<file path="src/rtl/duc_pkg.sv">
// duc_pkg: shared widths, width-derivation helpers, complex sample type and
// the output round/saturate helper used when DUC_ROUND_EN is defined.
package duc_pkg;

  localparam int DUC_IN_W     = 11;
  localparam int DUC_LO_W     = 11;
  localparam int DUC_RATE     = 30;
  localparam int DUC_N_STAGES = 3;

  // Smallest r with 2**r >= v.
  function automatic int clog2(input longint unsigned v);
    int r;
    r = 0;
    while ((64'd1 << r) < v) r++;
    return r;
  endfunction

  function automatic longint unsigned ipow(input longint unsigned b, input int e);
    longint unsigned p;
    p = 64'd1;
    for (int i = 0; i < e; i++) p = p * b;
    return p;
  endfunction

  // Interpolating CIC growth is RATE**(N_STAGES-1) at the output.
  function automatic int cic_w_calc(input int in_w, input int rate, input int n_stages);
    return in_w + clog2(ipow(64'(rate), n_stages - 1));
  endfunction

  // Full-precision complex product plus one bit for the add/subtract.
  function automatic int out_w_calc(input int cic_w, input int lo_w);
    return cic_w + lo_w + 1;
  endfunction

  localparam int DUC_CIC_W = cic_w_calc(DUC_IN_W, DUC_RATE, DUC_N_STAGES);
  localparam int DUC_OUT_W = out_w_calc(DUC_CIC_W, DUC_LO_W);

  typedef struct packed {
    logic signed [DUC_OUT_W-1:0] re;
    logic signed [DUC_OUT_W-1:0] im;
  } cplx_t;

  // Rounded output keeps 12 significant bits; one guard bit of the full
  // word is never exercised by in-range products, so it is dropped too.
  localparam int RND_BITS  = 12;
  localparam int RND_GUARD = 1;
  localparam logic signed [63:0] RND_MAX = (64'sd1 <<< (RND_BITS - 1)) - 64'sd1;
  localparam logic signed [63:0] RND_MIN = -(64'sd1 <<< (RND_BITS - 1));

  // Round half-up (add half LSB, floor) then clamp to the 12-bit range.
  function automatic logic signed [RND_BITS-1:0] round_sat(input logic signed [63:0] x,
                                                           input int sh);
    logic signed [63:0] q;
    q = (x + (64'sd1 <<< (sh - 1))) >>> sh;
    if (q > RND_MAX) q = RND_MAX;
    else if (q < RND_MIN) q = RND_MIN;
    return q[RND_BITS-1:0];
  endfunction

endpackage

</file>
<file path="src/rtl/duc_upconvert_cic_interp.sv">
// cic_interp: one rail of the interpolating CIC. Combs run at the baseband
// slot rate, their result is zero-stuffed and integrated at the full rate.
module cic_interp
  import duc_pkg::*;
#(
  parameter int IN_W     = DUC_IN_W,
  parameter int N_STAGES = DUC_N_STAGES,
  parameter int CIC_W    = DUC_CIC_W
) (
  input  logic                    clk480,
  input  logic                    reset,
  input  logic                    accept,
  input  logic                    stuff,
  input  logic signed [IN_W-1:0]  din,
  output logic signed [CIC_W-1:0] dout
);

  logic signed [CIC_W-1:0] comb_d  [N_STAGES];
  logic signed [CIC_W-1:0] comb_in [N_STAGES];
  logic signed [CIC_W-1:0] comb_out;
  logic signed [CIC_W-1:0] up_reg;
  logic signed [CIC_W-1:0] integ   [N_STAGES];

  // Comb chain: each stage subtracts its previous-slot input (wraps freely).
  always_comb begin
    comb_out = CIC_W'(din);
    for (int k = 0; k < N_STAGES; k++) begin
      comb_in[k] = comb_out;
      comb_out   = comb_out - comb_d[k];
    end
  end

  // Comb delays and up_reg advance only on the accept edge.
  always_ff @(posedge clk480 or posedge reset) begin
    if (reset) begin
      for (int k = 0; k < N_STAGES; k++) comb_d[k] <= '0;
      up_reg <= '0;
    end else if (accept) begin
      for (int k = 0; k < N_STAGES; k++) comb_d[k] <= comb_in[k];
      up_reg <= comb_out;
    end
  end

  // Integrators every cycle; input is up_reg only in the slot's first cycle.
  always_ff @(posedge clk480 or posedge reset) begin
    if (reset) begin
      for (int k = 0; k < N_STAGES; k++) integ[k] <= '0;
    end else begin
      integ[0] <= integ[0] + (stuff ? up_reg : '0);
      for (int k = 1; k < N_STAGES; k++) integ[k] <= integ[k] + integ[k-1];
    end
  end

  assign dout = integ[N_STAGES-1];

endmodule

</file>
<file path="src/rtl/duc_upconvert.sv">
// duc_upconvert: 16 kHz complex baseband -> x30 CIC interpolation -> complex
// mix with external LO at 480 kHz. Optional macro DUC_ROUND_EN rounds and
// saturates the outputs to 12 significant bits at one extra edge of latency.
module duc_upconvert
  import duc_pkg::*;
#(
  parameter int IN_W     = DUC_IN_W,
  parameter int LO_W     = DUC_LO_W,
  parameter int RATE     = DUC_RATE,
  parameter int N_STAGES = DUC_N_STAGES
) (
  input  logic                                           clk480,
  input  logic                                           reset,
  input  logic signed [IN_W-1:0]                         bb_real,
  input  logic signed [IN_W-1:0]                         bb_imag,
  input  logic                                           bb_valid,
  output logic                                           bb_ready,
  input  logic signed [LO_W-1:0]                         lo_real,
  input  logic signed [LO_W-1:0]                         lo_imag,
  output logic signed [out_w_calc(cic_w_calc(IN_W, RATE, N_STAGES), LO_W)-1:0] mod_real,
  output logic signed [out_w_calc(cic_w_calc(IN_W, RATE, N_STAGES), LO_W)-1:0] mod_imag,
  output logic                                           mod_valid,
  output logic                                           underrun
);

  localparam int CIC_W = cic_w_calc(IN_W, RATE, N_STAGES);
  localparam int OUT_W = out_w_calc(CIC_W, LO_W);
  localparam int PW    = CIC_W + LO_W;
  localparam int PH_W  = clog2(64'(RATE));
`ifdef DUC_ROUND_EN
  localparam int LAT    = 6;
  localparam int RND_SH = OUT_W - RND_BITS - RND_GUARD;
`else
  localparam int LAT    = 5;
`endif

  logic [PH_W-1:0]          phase;
  logic                     stuff;
  logic signed [IN_W-1:0]   din_re, din_im;
  logic signed [CIC_W-1:0]  cic_re, cic_im;
  logic signed [PW-1:0]     ac_p1, bd_p1, ad_p1, bc_p1;
  cplx_t                    mod_p2;
  logic [LAT:0]             vld_sr;

  assign bb_ready = (phase == PH_W'(RATE - 1));
  assign stuff    = (phase == '0);
  assign din_re   = bb_valid ? bb_real : '0;
  assign din_im   = bb_valid ? bb_imag : '0;

  // Slot phase counter; bb_ready marks the last cycle of each slot.
  always_ff @(posedge clk480 or posedge reset) begin
    if (reset) phase <= '0;
    else       phase <= bb_ready ? '0 : phase + PH_W'(1);
  end

  // A missed slot latches underrun until reset.
  always_ff @(posedge clk480 or posedge reset) begin
    if (reset)                      underrun <= 1'b0;
    else if (bb_ready && !bb_valid) underrun <= 1'b1;
  end

  cic_interp #(.IN_W(IN_W), .N_STAGES(N_STAGES), .CIC_W(CIC_W)) u_cic_re (
    .clk480(clk480), .reset(reset), .accept(bb_ready), .stuff(stuff),
    .din(din_re), .dout(cic_re)
  );

  cic_interp #(.IN_W(IN_W), .N_STAGES(N_STAGES), .CIC_W(CIC_W)) u_cic_im (
    .clk480(clk480), .reset(reset), .accept(bb_ready), .stuff(stuff),
    .din(din_im), .dout(cic_im)
  );

  // p1: four partial products against the LO sampled at this edge.
  always_ff @(posedge clk480 or posedge reset) begin
    if (reset) begin
      ac_p1 <= '0;
      bd_p1 <= '0;
      ad_p1 <= '0;
      bc_p1 <= '0;
    end else begin
      ac_p1 <= PW'(cic_re) * PW'(lo_real);
      bd_p1 <= PW'(cic_im) * PW'(lo_imag);
      ad_p1 <= PW'(cic_re) * PW'(lo_imag);
      bc_p1 <= PW'(cic_im) * PW'(lo_real);
    end
  end

  // p2: complex combine (ac-bd, ad+bc) at full precision.
  always_ff @(posedge clk480 or posedge reset) begin
    if (reset) begin
      mod_p2 <= '0;
    end else begin
      mod_p2.re <= OUT_W'(ac_p1) - OUT_W'(bd_p1);
      mod_p2.im <= OUT_W'(ad_p1) + OUT_W'(bc_p1);
    end
  end

`ifdef DUC_ROUND_EN
  cplx_t mod_p3;

  // p3: round half-up, saturate to 12 bits, sign-extend back to OUT_W.
  always_ff @(posedge clk480 or posedge reset) begin
    if (reset) begin
      mod_p3 <= '0;
    end else begin
      mod_p3.re <= OUT_W'(round_sat(64'(mod_p2.re), RND_SH));
      mod_p3.im <= OUT_W'(round_sat(64'(mod_p2.im), RND_SH));
    end
  end

  assign mod_real = mod_p3.re;
  assign mod_imag = mod_p3.im;
`else
  assign mod_real = mod_p2.re;
  assign mod_imag = mod_p2.im;
`endif

  // Accept marker walks the pipeline; output is valid one edge after it lands.
  always_ff @(posedge clk480 or posedge reset) begin
    if (reset) begin
      vld_sr    <= '0;
      mod_valid <= 1'b0;
    end else begin
      vld_sr    <= {vld_sr[LAT-1:0], bb_ready};
      mod_valid <= mod_valid | vld_sr[LAT];
    end
  end

endmodule

</file>
<file path="config.mk">
export PLATFORM = ihp-sg13g2
export DESIGN_NAME = duc_upconvert
export DESIGN_NICKNAME = d
export VERILOG_FILES = /design/src/rtl/duc_pkg.sv /design/src/rtl/duc_upconvert_cic_interp.sv /design/src/rtl/duc_upconvert.sv
export SDC_FILE = /design/constraint.sdc
export NUM_CORES = 2
export LEC_CHECK = 0
export BUFFER_PORTS_ARGS = -buffer_cell sg13g2_buf_1
export CAP_MARGIN = 20
export CORE_MARGIN = 20
export CORE_UTILIZATION = 45
export CTS_CLUSTER_SIZE = 5
export DETAILED_ROUTE_END_ITERATION = 7
export GPL_TIMING_DRIVEN = 0
export PLACE_DENSITY = 0.71
export SETUP_SLACK_MARGIN = 0.15
export SLEW_MARGIN = 40
export SYNTH_ARGS = -nofsm -noshare
export SYNTH_HDL_FRONTEND = slang
export SYNTH_SLANG_ARGS = --single-unit
</file>
<file path="constraint.sdc">
create_clock -name clk480 -period 10 [get_ports clk480]
set_input_delay 1 -clock clk480 [delete_from_list [all_inputs] [get_ports clk480]]
set_output_delay 1 -clock clk480 [all_outputs]
set_load 0.03 [all_outputs]
</file>
==> impl_metrics.py <==
metrics = {
    "setup_path": {
        "worstReg2RegStart": "u_cic_im.dout[5]",
        "crit_start": "lo_real[0]",
        "crit_path_end_kind": "flop",
        "worstPathRequired_ns": 10.22,
        "cp.arrival_ns": 10.03,
        "slowest_delay_ns": 0.36,
        "critPathKind": "input pin to flop",
        "cp-start-kind": "input pin",
        "crit_path_top_delay_cell": "buf_1",
        "cp_common_cell": "buf_1",
        "rrSetupSlack_ns": 3.16,
        "cp_max_fo": 8,
    },
    "yosys": {
        "ys_ff_latch": 447,
        "synth.most_common_cell": "xnor2_1",
        "syn_area_um2": 118300,
        "synthCells": 10040,
        "syn_nets": 10090,
        "synth_seq_area_share_pct": 18.52,
        "synth_area_per_cell_um2": 11.77,
        "synthMuxAreaShare_pct": 0.7826,
        "synth_top_cell_area_share_pct": 20.46,
        "synthSimpleGateAreaFrac_pct": 25.43,
        "yosysTopAreaCell": "xnor2_1",
        "synthFlopType": "dfrbpq_1",
        "synth_commonest_cells": "1667 x xnor2_1, 1578 x nand2_1, 1043 x o21ai_1",
        "yosys_warnings": 1,
        "yosys-top-cells-area": "xnor2_1 20%, dfrbpq_1 19%, nand2_1 9.7%, o21ai_1 8.0%, xor2_1 5.4%",
        "synth_xor_area_share_pct": 25.86,
        "synth_compound_area_share_pct": 18.58,
        "synth.distinct_cells": 38,
        "synth_comb_area_leader": "XOR/XNOR gates",
    },
    "clock_network": {
        "cts.sinks": 447,
        "insertion_delay_ns": 0.38,
        "root_buffer": "buf_16",
        "cts_buffers": 107,
        "ctsHoldBuffers": 0,
        "cts_buffer_depth": 3,
        "cts_tree": "done",
        "htreeDepth": 4,
        "clk_pin_slew_worst_paths_ns": 0.02,
    },
    "global_route": {
        "track_usage_pct": 13.64,
        "grt_pass1_vias": 63510,
        "grt_pass1_wl_um": 479100,
        "grt_max_degree": 17,
        "antenna_found_initial": 1,
        "grt.overflow.total": 0,
    },
    "floorplan": {
        "core_area_um2": 259400,
        "initial_core_util_pct": 45.58,
        "die_x_um": 552.6,
        "row_count": 134,
        "die_area_um2": 305400,
        "pin_count": 116,
        "tap_cells": 0,
        "dieHeight_um": 552.6,
    },
    "place": {
        "hpwl_um": 277400,
        "gp_congestion": 0.5484,
        "io_buffers": 78,
        "place_area_um2": 122300,
        "place_ws_ns": 0.1201,
    },
    "min_path": {
        "hp-class": "flop to flop",
        "worstHoldStart": "vld_sr[2]",
    },
    "final_layout": {
        "fin_nets": 10760,
        "fin_area_um2": 127500,
        "nFillCells": 15800,
        "reg_top3": "u_cic_im.integ: 42 flops, u_cic_re.integ: 42 flops",
        "drive_gt1_share_pct": 4.357,
        "syn_to_final_growth_pct": 7.797,
    },
    "timing": {
        "slew_headroom_pct": 72.14,
        "hold_viol": 0,
        "slew_violations": 0,
        "tightestPinTransition_ns": 0.6986,
        "finalSetupViolCount": 0,
        "fin_worst_skew_ns": 0.02416,
        "period_minus_slack_ns": 9.812,
        "rsz0062_at_grt": "no",
        "max_freq_mhz": 101.9,
        "setup_slack_ns": 0.1881,
        "drv_fanout": 1,
        "fin_crit_sh_pct": 98.12,
    },
    "run_status": {
        "failed_checks": "fanout limit",
        "status": "complete, but fails checks",
    },
    "routing": {
        "drtAntennaViolNets": 0,
        "drc": 0,
        "vias_per_cell": 6.501,
        "firstDrtPassIters": 5,
        "vias": 69690,
        "first_iter_violations": 6385,
        "drt-wirelength-per-cell_um": 30.95,
        "wl_um": 331800,
    },
    "run": {
        "max_cap_viol_count": 0,
    },
}
-- timing repair --
action | CTS | global route
setup buffers | 0 | 0
gates resized for setup | 0 | 1
setup endpoints to repair | 0 | 3
-- placed cells by master, fill, tap and decap left out, types with 2 or more instances in the layout --
cell type  Yosys  layout
nor2_2         3       3
mux2_1        51      51
nand2_1     1578    1578
nand2_2       15      15
xor2_1       440     440
a21o_2         2       2
buf_8         83      83
inv_1        338     339
buf_1        854    1413
or4_1          5       5
and3_1        31      31
dfrbpq_1     447     447
nor4_1         9       9
a221oi_1      80      80
o21ai_1     1043    1043
buf_16         5     118
and2_1       266     266
nor2b_1      153     153
xnor2_1     1667    1667
a21oi_2       12      12
nor3_2         5       5
nor3_1       110     110
buf_2        125     126
buf_4         99      99
a21o_1       220     220
a21oi_1      633     633
and4_1        10      10
or2_1        217     217
nor2_1       727     727
antennanp      0       3
a22oi_1      240     240
or3_1         24      24
nand2b_1     279     279
nand4_1       79      79
nand3_1      153     153
inv_2          1       2
nand3b_1      37      37
-- worst paths after layout --
check / to / depth (start not counted)
worst max-delay path: bc_p1[31] / 47
worst min-delay path: vld_sr[3] / 0
worst max register to register: bc_p1[31] / 42
worst min register to register: vld_sr[3] / 0
max in group asynchronous: u_cic_im.up_reg[18] / 8
min in group asynchronous: mod_real[18] / 4
-- logic make-up after synthesis --
kind of cell,Yosys count
AO/OA/AOI/OAI,2230
buffers and inverters,1505
AND/OR/NAND/NOR,3703
XOR/XNOR,2107
flip-flops,447
multiplexers,51
-- stage by stage --
stage | TNS [ns] | util [%] | std cells | hold WS [ns]
final | 0 | 49.14 | 10720 | 0.1875
after CTS | 0 | 49.13 | 10720 | 0.1844
after detailed placement | 0 | 47.15 | 10600 | 0.1842
after global routing | 0 | 49.13 | 10720 | 0.1894
after floorplan | 0 | - | 10040 | 0.1836
after global placement | -1013.63 | 45.80 | 10120 | 0.1855
-- area by class of cell --
| class | count | area, µm² | share of cell area, % |
|---|---|---|---|
| clock inverter | 2 | 12.70 | 0.009963 |
| inverter | 339 | 1847 | 1.449 |
| multi-input combinational | 8091 | 83560 | 65.55 |
| clock buffer | 113 | 5126 | 4.021 |
| antenna | 3 | 16.33 | 0.01281 |
| timing repair buffer | 560 | 4066 | 3.190 |
| sequential | 447 | 21900 | 17.18 |
| buffer | 1166 | 10950 | 8.593 |
-- worst max-delay path, delay by kind of cell --
kind	cells	cell delay (ns)
AOI/OAI and AO/OA	11	1.52
xor gates and xnor gates	4	0.55
buffers and inverters	30	6.70
and+or+nand+nor	2	0.25
-- metal layers --
metal	track usage (%)	up-vias	routed length (µm)
Metal1	-	33960	-
Metal2	30.39	30960	140600
Metal3	21.23	4382	139400
Metal4	2.912	394	42960
Metal5	1.016	-	8832
Power is not shown: default switching activity piles up to over one toggle a cycle in this logic, so the estimate is an artifact.
